File: src/rtl/wb_host_pkg.sv
// rtl/wb_host_pkg.sv - shared types and constants for the Wishbone host initiator
package wb_host_pkg;

  typedef enum logic [1:0] {
    IDLE = 2'd0,
    BUS  = 2'd1,
    RESP = 2'd2
  } wb_state_t;

  localparam logic [3:0] RD_BYTE_STB = 4'hF;
  localparam int ERR_CNT_WIDTH = 8;
  localparam logic [ERR_CNT_WIDTH-1:0] ERR_CNT_MAX = '1;

endpackage

File: src/rtl/wb_initiator_timer.sv
// rtl/wb_initiator_timer.sv - ACK-wait counter, flags the last allowed bus cycle
module wb_initiator_timer #(
  parameter int TIMEOUT_WIDTH  = 4,
  parameter int TIMEOUT_CYCLES = 15
) (
  input  logic clk,
  input  logic rst,
  input  logic clear,
  input  logic enable,
  output logic expired
);

  localparam logic [TIMEOUT_WIDTH-1:0] LAST = TIMEOUT_WIDTH'(TIMEOUT_CYCLES - 1);

  logic [TIMEOUT_WIDTH-1:0] count;

  always_ff @(posedge clk or posedge rst) begin
    if (rst) begin
      count <= '0;
    end else if (clear) begin
      count <= '0;
    end else if (enable && !expired) begin
      count <= count + 1'b1;
    end
  end

  assign expired = (count == LAST);

endmodule

File: src/rtl/wb_host_initiator.sv
// rtl/wb_host_initiator.sv - single-outstanding Wishbone initiator fed by a valid/ready command stream
module wb_host_initiator
  import wb_host_pkg::*;
#(
  parameter int ADDRWIDTH      = 17,
  parameter int DATAWIDTH      = 32,
  parameter int TIMEOUT_WIDTH  = 4,
  parameter int TIMEOUT_CYCLES = 15,
  parameter logic [DATAWIDTH-1:0] ERR_READ_VALUE = 32'hBADFABAC
) (
  input  logic                     WBs_CLK_i,
  input  logic                     WBs_RST_i,
  input  logic                     CMD_VALID_i,
  output logic                     CMD_READY_o,
  input  logic                     CMD_WE_i,
  input  logic [ADDRWIDTH-1:0]     CMD_ADR_i,
  input  logic [3:0]               CMD_BYTE_STB_i,
  input  logic [DATAWIDTH-1:0]     CMD_DAT_i,
  output logic                     RSP_VALID_o,
  input  logic                     RSP_READY_i,
  output logic [DATAWIDTH-1:0]     RSP_DAT_o,
  output logic                     RSP_ERR_o,
  output logic [ADDRWIDTH-1:0]     WBs_ADR_o,
  output logic                     WBs_CYC_o,
  output logic                     WBs_STB_o,
  output logic                     WBs_WE_o,
  output logic                     WBs_RD_o,
  output logic [3:0]               WBs_BYTE_STB_o,
  output logic [DATAWIDTH-1:0]     WBs_WR_DAT_o,
  input  logic [DATAWIDTH-1:0]     WBs_RD_DAT_i,
  input  logic                     WBs_ACK_i,
  output logic [ERR_CNT_WIDTH-1:0] ERR_CNT_o
);

  wb_state_t state, state_nxt;

  logic                 cmd_accept;
  logic                 cmd_reject;
  logic                 bus_launch;
  logic                 tmr_expired;
  logic                 rsp_load;
  logic                 rsp_err_nxt;
  logic [DATAWIDTH-1:0] rsp_dat_nxt;
  logic                 unused_adr_lsb;

  // Word-aligned bus: the byte-offset bits of the command address are dropped.
  assign unused_adr_lsb = ^CMD_ADR_i[1:0];

  assign CMD_READY_o = (state == IDLE);
  assign RSP_VALID_o = (state == RESP);
  assign cmd_accept  = CMD_VALID_i && CMD_READY_o;
  assign cmd_reject  = CMD_WE_i && (CMD_BYTE_STB_i == 4'h0);
  assign bus_launch  = cmd_accept && !cmd_reject;

  wb_initiator_timer #(
    .TIMEOUT_WIDTH (TIMEOUT_WIDTH),
    .TIMEOUT_CYCLES(TIMEOUT_CYCLES)
  ) u_timer (
    .clk    (WBs_CLK_i),
    .rst    (WBs_RST_i),
    .clear  (bus_launch),
    .enable ((state == BUS) && !WBs_ACK_i),
    .expired(tmr_expired)
  );

  always_ff @(posedge WBs_CLK_i or posedge WBs_RST_i) begin
    if (WBs_RST_i) begin
      state <= IDLE;
    end else begin
      state <= state_nxt;
    end
  end

  // ACK is checked before the timer so a last-cycle ACK still completes cleanly.
  always_comb begin
    state_nxt   = state;
    rsp_load    = 1'b0;
    rsp_err_nxt = 1'b0;
    rsp_dat_nxt = '0;
    case (state)
      IDLE: begin
        if (cmd_accept) begin
          if (cmd_reject) begin
            state_nxt   = RESP;
            rsp_load    = 1'b1;
            rsp_err_nxt = 1'b1;
            rsp_dat_nxt = ERR_READ_VALUE;
          end else begin
            state_nxt = BUS;
          end
        end
      end
      BUS: begin
        if (WBs_ACK_i) begin
          state_nxt   = RESP;
          rsp_load    = 1'b1;
          rsp_dat_nxt = WBs_WE_o ? '0 : WBs_RD_DAT_i;
        end else if (tmr_expired) begin
          state_nxt   = RESP;
          rsp_load    = 1'b1;
          rsp_err_nxt = 1'b1;
          rsp_dat_nxt = ERR_READ_VALUE;
        end
      end
      RESP: begin
        if (RSP_READY_i) begin
          state_nxt = IDLE;
        end
      end
      default: state_nxt = IDLE;
    endcase
  end

  always_ff @(posedge WBs_CLK_i or posedge WBs_RST_i) begin
    if (WBs_RST_i) begin
      WBs_ADR_o      <= '0;
      WBs_CYC_o      <= 1'b0;
      WBs_STB_o      <= 1'b0;
      WBs_WE_o       <= 1'b0;
      WBs_RD_o       <= 1'b0;
      WBs_BYTE_STB_o <= 4'h0;
      WBs_WR_DAT_o   <= '0;
    end else if (bus_launch) begin
      WBs_ADR_o      <= {CMD_ADR_i[ADDRWIDTH-1:2], 2'b00};
      WBs_CYC_o      <= 1'b1;
      WBs_STB_o      <= 1'b1;
      WBs_WE_o       <= CMD_WE_i;
      WBs_RD_o       <= !CMD_WE_i;
      WBs_BYTE_STB_o <= CMD_WE_i ? CMD_BYTE_STB_i : RD_BYTE_STB;
      WBs_WR_DAT_o   <= CMD_WE_i ? CMD_DAT_i : '0;
    end else if (state_nxt != BUS) begin
      WBs_ADR_o      <= '0;
      WBs_CYC_o      <= 1'b0;
      WBs_STB_o      <= 1'b0;
      WBs_WE_o       <= 1'b0;
      WBs_RD_o       <= 1'b0;
      WBs_BYTE_STB_o <= 4'h0;
      WBs_WR_DAT_o   <= '0;
    end
  end

  always_ff @(posedge WBs_CLK_i or posedge WBs_RST_i) begin
    if (WBs_RST_i) begin
      RSP_DAT_o <= '0;
      RSP_ERR_o <= 1'b0;
      ERR_CNT_o <= '0;
    end else if (rsp_load) begin
      RSP_DAT_o <= rsp_dat_nxt;
      RSP_ERR_o <= rsp_err_nxt;
      if (rsp_err_nxt && (ERR_CNT_o != ERR_CNT_MAX)) begin
        ERR_CNT_o <= ERR_CNT_o + 1'b1;
      end
    end
  end

endmodule
File: config.mk
export PLATFORM = asap7
export DESIGN_NAME = wb_host_initiator
export DESIGN_NICKNAME = d
export VERILOG_FILES = /design/src/rtl/wb_host_pkg.sv /design/src/rtl/wb_initiator_timer.sv /design/src/rtl/wb_host_initiator.sv
export SDC_FILE = /design/constraint.sdc
export NUM_CORES = 1
export LEC_CHECK = 0
export ABC_AREA = 1
export BUFFER_PORTS_ARGS = -buffer_cell BUFx2_ASAP7_75t_R
export CAP_MARGIN = 10
export CORE_ASPECT_RATIO = 0.8
export CORE_MARGIN = 1
export CORE_UTILIZATION = 55
export CORNER = BC
export CTS_CLUSTER_SIZE = 16
export DETAILED_ROUTE_END_ITERATION = 12
export GPL_TIMING_DRIVEN = 0
export PLACE_DENSITY = 0.88
export SYNTH_ARGS = -nofsm -noshare
export SYNTH_HDL_FRONTEND = slang
export SYNTH_SLANG_ARGS = --single-unit
export TNS_END_PERCENT = 1
File: constraint.sdc
# times in ps, capacitances in fF
create_clock -name WBs_CLK_i -period 560 [get_ports WBs_CLK_i]
set_input_delay 112 -clock WBs_CLK_i [delete_from_list [all_inputs] [get_ports WBs_CLK_i]]
set_output_delay 112 -clock WBs_CLK_i [all_outputs]
set_load 2 [all_outputs]
==> metrics, run 1 <==
status complete, no violations; Inserted Diodes 0; area grow syn2layout 30.7%; gpl congestion 0.593; leakage 41.0 nW; dominant synthesized flop cell DFFASRHQNx1; Design Area, Final 95.7 sq um; Root Buffer BUFx4; Post-DP HPWL 1.29 mm; Final Skew 3.43 ps; site row count 37; IO Count 191; Fmax achieved 3.88 GHz; critical path's largest stage delay ~57 ps; worst slew pin tran 80.1 ps; Critical Path, Cell by Cell AND2x2 > BUFx2; die extent in y 12.3 um; Pre-antenna DRT Iters 4; initial DRC count 118; largest net degree at the start of global routing 44; CTS Hold Bufs 0; max_slew headroom 0.750; GRT Total Usage 0.108; yosys warns 1; dpl cell area 94.0 sq um; Pins Over Slew Limit 0; total power around 980 uW; CTS tree built; CTS sink count about 100; Final setup viols 0; starting density of the core 0.571; Reg area 38.3 sq um; number of global-route vias before repair 5325; critical path peak fanout 4; Worst Setup End Kind primary output; share of layout cells above drive strength 1 0.314; Final Cycle Share 0.460; Crit-path slowest cell DFFASRHQNx1; Compound-Gate Fraction of Synth Area 0.242; wirelength, routed approximately 1.6 mm; Longest Clk Path Bufs 2; RSZ-0062 raised after global routing false; sequential fraction of the synthesis area 0.523; largest family of logic cells by synthesized area compound AO/OA/AOI/OAI gates; total setup buffers inserted after CTS 0; IO buf count between 150 and 200; area leader, netlist DFFASRHQNx1; fillcell total 635; Syn Area/Cell between 0.1 and 0.15 sq um; die area 184 sq um; Cell Pwr Density 10200 nW/um^2; most frequent cells after synthesis 160 x INVx1, 101 x DFFASRHQNx1, 46 x OAI22x1, 38 x OAI21x1, 23 x AOI21x1; cell area after synthesis 73.3 sq um; #FFs+latches synth 101; adder-cell share of the synthesized area 0; worst endpoint required time 448 ps; setup tns final 0 ps; Routed Antenna Nets 0; CTS resizes 0; most common cell in the netlist INVx1; area occupied by multi-input gates ~25 sq um; Post-synth ARST share 1.00; Via Count 5375; nets@finish 891; max-cap violation count 0; Worst-path clk slew 22 ps; Synth top area share 0.523; WP data arrival 145 ps; routed len/inst about 1.8 um; vias per cell 6.11; DR DRC count 0; Fin. Hold Viols 0; Synth area leaders DFFASRHQNx1 52%, INVx1 9.6%, OAI22x1 9.2%, OAI21x1 6.1%, AOI21x1 3.7%; XOR/XNOR Fraction of Synth Area 0.0131; die width 14.9 um; Netlist cell types 28; worst min-delay path category flop to flop; H-tree levels 3; crit path time final about 260 ps; Synth Instances 500; area share of and/or/nand/nor cells after synthesis 0.0926; CORE AREA 128 sq um; peak supply drop about 2800 uV; crit path kind flop to primary output; CTS Buf Count 9; total grt overflow 0; first-pass GRT wire length 2.57 mm; Clk Latency, worst-skew pair 50 ps; Worst Setup Start Kind flop
-- logic make-up (layout without fill, tap and decap cells) --
| family | count (synthesis) | after routing |
|---|---|---|
| xor+xnor | 6 | 6 |
| compound gates | 142 | 142 |
| buf+inv | 188 | 392 |
| other cells | 2 | 103 |
| flops | 101 | 101 |
| simple gates | 61 | 61 |
-- per-layer routing --
layer / GRT usage / wire (um) / vias up
M7: 0 / 0 / -
M6: 0 / 0 / 0
M5: 0.0442 / 99 / 0
M4: 0.0500 / 195 / 108
M3: 0.206 / 730 / 410
M2: 0.237 / 548 / 2825
M1: - / - / 2032
-- layout by cell type (no fill, tap or decap) --
cell type,Yosys,layout
AO22x1,16,16
XOR2x2,6,6
INVx3,2,2
NOR3x1,2,2
NAND3x1,11,11
OA211x2,2,2
BUFx2,11,199
BUFx4,0,9
INVx4,0,2
AND3x1,1,1
INVx1,160,159
DFFASRHQNx1,101,101
BUFx6f,2,2
NOR2x2,4,4
AO21x1,14,14
OAI21x1,38,38
AND2x2,4,4
AO32x1,1,1
BUFx12,0,1
INVx5,0,2
TIEHIx1,1,101
OAI22x1,46,46
BUFx4f,6,6
NAND3x2,1,1
INVx2,4,5
BUFx3,3,3
NAND2x1,22,22
AND2x4,1,1
NOR2x1,15,15
BUFx16f,0,2
TIELOx1,1,2
OA21x2,2,2
AOI21x1,23,23
-- path summary, 6_finish.rpt --
check                                                      to                         start  depth (start not counted)  slack [ps]
worst max-delay path                              CMD_READY_o            state[1]$_DFF_PP0_                          2         303
worst min-delay path                RSP_DAT_o[10]$_DFFE_PP0P_     RSP_DAT_o[10]$_DFFE_PP0P_                          1          38
worst max register to register    WBs_WR_DAT_o[0]$_DFFE_PP0P_  u_timer.count[0]$_DFFE_PP0P_                          7         335
worst min register to register      RSP_DAT_o[10]$_DFFE_PP0P_     RSP_DAT_o[10]$_DFFE_PP0P_                          1          38
max in group asynchronous       WBs_BYTE_STB_o[3]$_DFFE_PP0P_                     WBs_RST_i                          3         416
min in group asynchronous            RSP_DAT_o[6]$_DFFE_PP0P_                     WBs_RST_i                          2          76
-- flip-flops by register name, summed over array words and instances (netlist names) --
| register | count |
|---|---|
| WBs_WR_DAT_o | 32 |
| WBs_STB_o | 1 |
| u_timer.count | 4 |
| state | 2 |
| ERR_CNT_o | 8 |
| RSP_ERR_o | 1 |
| WBs_BYTE_STB_o | 4 |
| WBs_WE_o | 1 |
| RSP_DAT_o | 32 |
| WBs_ADR_o | 15 |
| WBs_RD_o | 1 |
-- critical path: cells and delay by family (launching register included) --
family / cells / cell delay, ps
flops: 1 / 57
simple gates: 1 / 23
buf+inv: 1 / 15
-- through the flow --
stage	utilization	setup slack (ps)	hold slack, ps	std cells
2_1_floorplan	-	262	36.2	601
3_3_place_gp	0.727	207	37.2	861
3_5_place_dp	0.732	273	37.9	863
4_1_cts	0.746	301	38.0	879
5_1_grt	0.746	295	39.0	879
6_report	0.746	303	37.6	879
-- layout make-up --
class                      count  area share
buffer                        22      0.0215
clock buffer                  12      0.0136
clock inverter                 4     0.00396
inverter                     166      0.0772
multi-input combinational    209       0.266
sequential                   101       0.400
tap                           74      0.0225
tie                          103      0.0471
timing repair buffer         188       0.148
-- power breakdown --
| group | total, mW | switching (mW) | internal, mW |
|---|---|---|---|
| sequential | 0.395 | 0.0629 | 0.332 |
| clock | 0.154 | 0.0931 | 0.0604 |
| combinational | 0.431 | 0.249 | 0.183 |
| total | 0.980 | 0.405 | 0.575 |
Note: power is estimated with default switching activity, not from simulation.
==> run 2: changes to the inputs <==
--- a/config.mk
+++ b/config.mk
@@ -5,17 +5,17 @@
 export SDC_FILE = /design/constraint.sdc
 export NUM_CORES = 1
 export LEC_CHECK = 0
-export ABC_AREA = 1
+export ABC_AREA = 0
 export BUFFER_PORTS_ARGS = -buffer_cell BUFx2_ASAP7_75t_R
 export CAP_MARGIN = 10
 export CORE_ASPECT_RATIO = 0.8
 export CORE_MARGIN = 1
-export CORE_UTILIZATION = 55
+export CORE_UTILIZATION = 46
 export CORNER = BC
 export CTS_CLUSTER_SIZE = 16
 export DETAILED_ROUTE_END_ITERATION = 12
 export GPL_TIMING_DRIVEN = 0
-export PLACE_DENSITY = 0.88
+export PLACE_DENSITY = 0.8
 export SYNTH_ARGS = -nofsm -noshare
 export SYNTH_HDL_FRONTEND = slang
 export SYNTH_SLANG_ARGS = --single-unit
==> constraint.sdc (replaced) <==
# times in ps, capacitances in fF
create_clock -name WBs_CLK_i -period 210 [get_ports WBs_CLK_i]
set_input_delay 42 -clock WBs_CLK_i [delete_from_list [all_inputs] [get_ports WBs_CLK_i]]
set_output_delay 42 -clock WBs_CLK_i [all_outputs]
set_load 2 [all_outputs]
==> run 2 against run 1 <==
Compared with the run above: design area fell by 7.9%; synthesized area is 12% lower; largest power group unchanged; sequential power rose to 2.6 times the previous value; first-iteration DRC count rose by 88%; highest routed layer unchanged; register-to-register slack got worse by 330 ps.
==> metrics, run 2 <==
vias per cell 6.50 (+6.3%); die width 15.2 um (+2.2%); Crit-path slowest cell DFFASRHQNx1; r2r endpoint ERR_CNT_o[5]$_DFFE_PP0P_; Post-DP HPWL 1.24 mm (-3.3%); most frequent cells in the layout 224 x BUFx2, 102 x INVx1, 101 x DFFASRHQNx1, 101 x TIEHIx1, 60 x AO32x1; Longest Clk Path Bufs 2 (unchanged); M3 routed WL 714 um (-2.2%); first-pass GRT wire length 2.48 mm (-3.5%); Reg-to-Reg Start state[0]$_DFF_PP0_; critical path peak fanout 9 (+5); Final Skew 3.54 ps (+0.102 ps); critical path's largest stage delay 58 ps (+2 ps); peak supply drop 10100 uV (+260%); RSZ-0062 raised after global routing false; fillcell total 685 (+7.9%); routed len/inst 1.98 um (+10%); Routed Antenna Nets 0 (unchanged); total setup buffers inserted after CTS 0 (unchanged); Fin. Hold Viols 0 (unchanged); setup tns final 0 ps (unchanged); CTS Buf Count 9 (unchanged); Fmax achieved approximately 5 GHz; Pre-antenna DRT Iters 4 (unchanged); total grt overflow 0 (unchanged); crit path time final just over 200 ps; Worst Setup End Kind flop; worst min-delay path category primary input to flop; wirelength, routed 1.60 mm (+1.8%); DR DRC count 0 (unchanged); WP data arrival 239 ps (+93 ps); Buf/Inv on CP 1 (unchanged); leakage 39.5 nW (-3.8%); crit path kind flop to flop; CTS tree built; GRT Total Usage 0.101 (-0.00731); Util after Layout 0.652 (-0.0937); cell area after synthesis 64.5 sq um (-12%); Post-synth ARST share 1.00 (unchanged); Non-Filler Instances 811 (-7.7%); Via Count 5274 (-1.9%); share of layout cells above drive strength 1 0.392 (+0.0776); yosys warns 1 (unchanged); initial DRC count 222 (+88%); area leader, netlist DFFASRHQNx1; dominant synthesized flop cell DFFASRHQNx1; Final setup viols 0 (unchanged); Syn Area/Cell 0.154 sq um (+5.1%); Design Area, Final 88.1 sq um (-7.9%); most frequent cells after synthesis 103 x INVx1, 101 x DFFASRHQNx1, 60 x AO32x1, 27 x BUFx2; max-cap violation count 0 (unchanged); largest net degree at the start of global routing 44 (unchanged); most common cell in the netlist INVx1; Worst Setup Start Kind flop; status complete, no violations; Synth top area share 0.594 (+0.0710); H-tree levels 3 (unchanged); Cell Pwr Density 30100 nW/um^2 (+190%); M4 routed WL 293 um (+50%); largest registers RSP_DAT_o (32), WBs_WR_DAT_o (32), WBs_ADR_o (15); Reg2Reg Depth 6 (-1); Root Buffer BUFx4; FF-to-FF setup slack 7 ps (-328 ps); starting density of the core 0.477 (-0.0935); Clk Latency, worst-skew pair 50 ps (about the same); CTS sink count 101 (unchanged); die extent in y 12.6 um (+2.2%); Min-Delay Path Depth 2 (+1); nets@finish 822 (-7.7%); commonest non-fill, non-tap cell in the layout BUFx2; area grow syn2layout 36.7%; sequential fraction of the synthesis area 0.594 (+0.0710); IO Count 191 (unchanged); Synth Instances 419 (-16%); Synth area leaders DFFASRHQNx1 59%, AO32x1 11%, INVx1 7.0%, OA21x2 4.0%, NAND2x1 3.4%; max_slew headroom 0.743 (-0.00667); #FFs+latches synth 101 (unchanged); die area 192 sq um (+4.5%); dpl cell area 85.3 sq um (-9.3%); Netlist cell types 26 (-7.1%); CORE AREA 135 sq um (+5.3%); worst slew pin tran 82.3 ps (+2.13 ps); number of global-route vias before repair 4915 (-7.7%); site row count 38 (+2.7%); placed cells 783 (-9.3%); total power 2.65 mW (+170%); worst endpoint required time 246 ps (-202 ps); hold endpoint WBs_ADR_o[2]$_DFFE_PP0P_; Pins Over Slew Limit 0 (unchanged); IO buf count 185 (-0.54%); Inserted Diodes 0 (unchanged); Critical Path, Cell by Cell NAND3x1 > OR4x1 > OA21x2 > BUFx6f > OR4x1 > XNOR2x1; CP delay by family, top simple AND/OR/NAND/NOR gates; gpl congestion 0.588 (-0.94%); M2 Wirelength 518 um (-5.5%); Top cell by count, worst path OR4x1; Hold Startpoint CMD_ADR_i[2]; Worst-path clk slew 21 ps (about the same); Final Cycle Share 0.967
==> run 2: changes by cell type in the layout (fill, tap and decap cells not counted), sizes merged, moves of 6 or more <==
| cell | change |
|---|---|
| AO21 | +9 |
| AO22 | -16 |
| AO32 | +59 |
| AOI21 | -23 |
| BUF | +20 |
| INV | -64 |
| NAND3 | -11 |
| NOR2 | -15 |
| OA21 | +23 |
| OAI21 | -34 |
| OAI22 | -46 |
| OR3 | +8 |
| OR4 | +6 |
==> run 2: kinds of logic (layout without fill, tap and decap cells) <==
family,count (synthesis),after routing,share of synthesized area
and+or+nand+nor,58,58,0.0816
buffers and inverters,133,348,0.105
xor gates and xnor gates,6,6,0.0154
DFF,101,101,0.594
AOI/OAI and AO/OA,119,119,0.203
other,2,103,0.00136
==> run 2: power breakdown <==
group	leakage (nW)	internal [mW]	total [mW]	switching [mW]
clock	1.36	0.185	0.418	0.233
combinational	27.0	0.564	1.19	0.628
sequential	11.1	0.915	1.04	0.127
total	39.5	1.66	2.65	0.988
==> run 2: layout make-up <==
cell class                      count  area, sq um  share of cell area
Buffer                             30         2.30              0.0261
Clock buffer                       12         1.50              0.0170
Tie cell                          103         4.51              0.0511
Multi-Input combinational cell    183         19.5               0.221
Sequential cell                   101         38.3               0.434
Tap cell                           76         2.22              0.0251
Timing Repair Buffer              200         15.1               0.171
Clock inverter                      3        0.219             0.00248
Inverter                          103         4.52              0.0513
==> run 2: worst reg2reg max path: stages, from the launching register on <==
cell         delay (ps)
DFFASRHQNx1          58
NAND3x1              11
OR4x1                38
OA21x2               20
BUFx6f               15
OR4x1                34
XNOR2x1              12
==> run 2: layer usage <==
layer,share of wire,global-route usage
M2,0.32,0.216
M3,0.45,0.177
M4,0.18,0.0793
M5,0.048,0.0335
M6,0,0
M7,0,0
==> run 2: repair_timing <==
| item | CTS | global route |
|---|---|---|
| endpoints found under the setup margin | 0 | 10 |
| hold buffers | 0 | 13 |
| endpoints found under the hold margin | 0 | 13 |
| resized for setup | 0 | 2 |
==> run 2: worst max-delay path by stage <==
| stage | cells after the start | from | endpoint |
|---|---|---|---|
| 2_1_floorplan | 5 | ERR_CNT_o[0]$_DFFE_PP0P_ | ERR_CNT_o[5]$_DFFE_PP0P_ |
| 3_3_place_gp | 7 | CMD_WE_i | RSP_DAT_o[15]$_DFFE_PP0P_ |
| 3_5_place_dp | 7 | CMD_WE_i | RSP_DAT_o[16]$_DFFE_PP0P_ |
| 4_1_cts | 7 | state[1]$_DFF_PP0_ | RSP_DAT_o[16]$_DFFE_PP0P_ |
| 5_1_grt | 7 | state[1]$_DFF_PP0_ | RSP_DAT_o[28]$_DFFE_PP0P_ |
| 6_report | 6 | state[0]$_DFF_PP0_ | ERR_CNT_o[5]$_DFFE_PP0P_ |
==> run 2: stage by stage <==
step | hold slack [ps] | setup slack, ps
3_3_place_gp | 37.0 | -7.07
6_report | 3.51 | 6.99
2_1_floorplan | 36.0 | 20.7
3_5_place_dp | 37.4 | -8.31
5_1_grt | 0.0193 | 0.984
4_1_cts | 0.407 | 2.56
==> run 3: changes to the inputs <==
--- a/config.mk
+++ b/config.mk
@@ -12,10 +12,11 @@
 export CORE_MARGIN = 1
 export CORE_UTILIZATION = 46
 export CORNER = BC
-export CTS_CLUSTER_SIZE = 16
+export CTS_CLUSTER_SIZE = 8
 export DETAILED_ROUTE_END_ITERATION = 12
 export GPL_TIMING_DRIVEN = 0
 export PLACE_DENSITY = 0.8
+export REMOVE_ABC_BUFFERS = 1
 export SYNTH_ARGS = -nofsm -noshare
 export SYNTH_HDL_FRONTEND = slang
 export SYNTH_SLANG_ARGS = --single-unit
==> run 3 against run 2 <==
Compared with the run above: worst hold slack improved by 0.43 ps; design area fell by 1.8%; clock power rose by 5.0%; largest power group unchanged; register-to-register slack got worse by 6 ps; combinational power fell by 5%; first-iteration DRC count fell by 33%; largest cell class unchanged; cell count fell by 3.1%; global-route usage fell by 0.76 points; critical endpoint is now RSP_DAT_o[15]$_DFFE_PP0P_; core utilization fell by 1.2 points.
==> metrics, run 3 (synthesis results as in run 2) <==
status complete, no violations; vias per cell 6.47 (-0.52%); Non-Filler Instances 786 (-3.1%); FF-to-FF setup slack 0.8 ps (-6 ps); largest net degree at the start of global routing 56 (+27%); site row count 38 (unchanged); leakage 38.4 nW (-2.8%); CTS Buf Count 9 (unchanged); nets@finish 797 (-3.0%); total grt overflow 0 (unchanged); r2r endpoint RSP_DAT_o[15]$_DFFE_PP0P_; CP delay by family, top compound AO/OA/AOI/OAI gates; Worst-path clk slew 22 ps (about the same); Final Cycle Share 0.996 (+0.0294); CTS tree built; GRT Total Usage 0.0934 (-0.00759); WP data arrival 245 ps (+6 ps); Inserted Diodes 0 (unchanged); first-pass GRT wire length 2.33 mm (-5.8%); Worst Setup End Kind flop; Cell Pwr Density 30400 nW/um^2 (+0.85%); max_slew headroom 0.619 (-0.124); pre-CTS setup slack -107 ps (-98.5 ps); DR DRC count 0 (unchanged); die area 192 sq um (unchanged); routed len/inst 1.90 um (-3.6%); total power 2.63 mW (-0.97%); most frequent cells in the layout 199 x BUFx2, 102 x INVx1, 101 x DFFASRHQNx1, 101 x TIEHIx1, 60 x AO32x1; Util after Layout 0.640 (-0.0118); largest registers RSP_DAT_o (32), WBs_WR_DAT_o (32), WBs_ADR_o (15); Post-DP HPWL 1.08 mm (-13%); hold endpoint WBs_WR_DAT_o[3]$_DFFE_PP0P_; Worst Setup Start Kind flop; wirelength, routed 1.50 mm (-6.6%); CTS sink count 101 (unchanged); Hold WS 3.94 ps (+0.431 ps); IO Count 191 (unchanged); number of global-route vias before repair 4773 (-2.9%); crit path kind flop to flop; Final Skew 3.01 ps (-0.524 ps); Crit-path slowest cell DFFASRHQNx1; worst min-delay path category primary input to flop; Reg-to-Reg Start u_timer.count[1]$_DFFE_PP0P_; share of layout cells above drive strength 1 0.372 (-0.0200); Fin. Hold Viols 0 (unchanged); Buf/Inv on CP 0 (-1); critical path's largest stage delay 51 ps (-7 ps); max-cap violation count 0 (unchanged); Pins Over Slew Limit 0 (unchanged); setup tns final 0 ps (unchanged); Pre-antenna DRT Iters 4 (unchanged); Top cell by count, worst path OA21x2; RSZ-0062 raised after global routing true; IO buf count 186 (+0.54%); gpl congestion 0.578 (-1.7%); dpl cell area 83.0 sq um (-2.6%); Min-Delay Path Depth 2 (unchanged); CORE AREA 135 sq um (unchanged); worst slew pin tran 122 ps (+39.7 ps); die width 15.2 um (unchanged); area grow syn2layout 34.2%; Via Count 5085 (-3.6%); Design Area, Final 86.5 sq um (-1.8%); critical path peak fanout 26 (+17); final setup margin 0.824 ps (-6.17 ps); Longest Clk Path Bufs 2 (unchanged); H-tree levels 3 (unchanged); placed cells 754 (-3.7%); Critical Path, Cell by Cell OR2x2 > OA31x2 > OA21x2 > OA21x2; Reg2Reg Depth 4 (-2); initial DRC count 149 (-33%); Fmax achieved 4.78 GHz (-2.9%); Final setup viols 0 (unchanged); Hold Startpoint CMD_DAT_i[3]; worst endpoint required time 246 ps (about the same); crit path time final 209 ps (+6.17 ps); Root Buffer BUFx4; commonest non-fill, non-tap cell in the layout BUFx2; Clk Latency, worst-skew pair 49 ps (about the same); starting density of the core 0.477 (unchanged); die extent in y 12.6 um (unchanged); Routed Antenna Nets 0 (unchanged); peak supply drop 8930 uV (-11%)
-- run 3: cell types whose count changed in the layout (fill, tap and decap cells not counted), sizes merged --
cell  before  now
INV      106  105
OA21      25   27
BUF      242  216
-- run 3: how the worst max path moves through the flow --
stage,from,endpoint,slack [ps],depth (start not counted)
after global routing,state[1]$_DFF_PP0_,RSP_VALID_o,-5,3
after CTS,u_timer.count[1]$_DFFE_PP0P_,RSP_DAT_o[29]$_DFFE_PP0P_,-15,4
after floorplan,state[1]$_DFF_PP0_,u_timer.count[0]$_DFFE_PP0P_,-27,4
final,u_timer.count[1]$_DFFE_PP0P_,RSP_DAT_o[15]$_DFFE_PP0P_,0.8,4
after global placement,CMD_WE_i,u_timer.count[0]$_DFFE_PP0P_,-104,6
after detailed placement,CMD_WE_i,u_timer.count[0]$_DFFE_PP0P_,-107,6
-- run 3: per-layer routing --
layer | track usage | wire length [um]
M3 | 0.160 | 647
M6 | 0 | 0
M2 | 0.202 | 479
M4 | 0.0683 | 270
M7 | 0 | 0
M5 | 0.0399 | 100
-- run 3: timing repair --
item,4_1_cts,5_1_grt
setup endpoints to repair,92,71
endpoints found under the hold margin,0,15
resized for setup,3,5
setup buffers,0,0
hold buffers,0,15
pin swaps,15,7
gates cloned,1,1
-- run 3: final cells by class --
cell class / count / area [sq um]
clock buffers: 13 / 1.68
clock inverters: 2 / 0.175
fillers: 677 / 48.7
inverters: 103 / 4.52
multi-input cells: 185 / 19.8
flip-flops and latches: 101 / 38.3
well taps: 76 / 2.22
tie cells: 103 / 4.51
repair buffers: 203 / 15.4
-- run 3: power breakdown --
| part | switching, mW | leakage (nW) | total, mW | internal [mW] |
|---|---|---|---|---|
| combinational | 0.600 | 25.7 | 1.13 | 0.533 |
| sequential | 0.140 | 11.1 | 1.05 | 0.915 |
| clock | 0.234 | 1.50 | 0.439 | 0.205 |
| total | 0.974 | 38.4 | 2.63 | 1.65 |
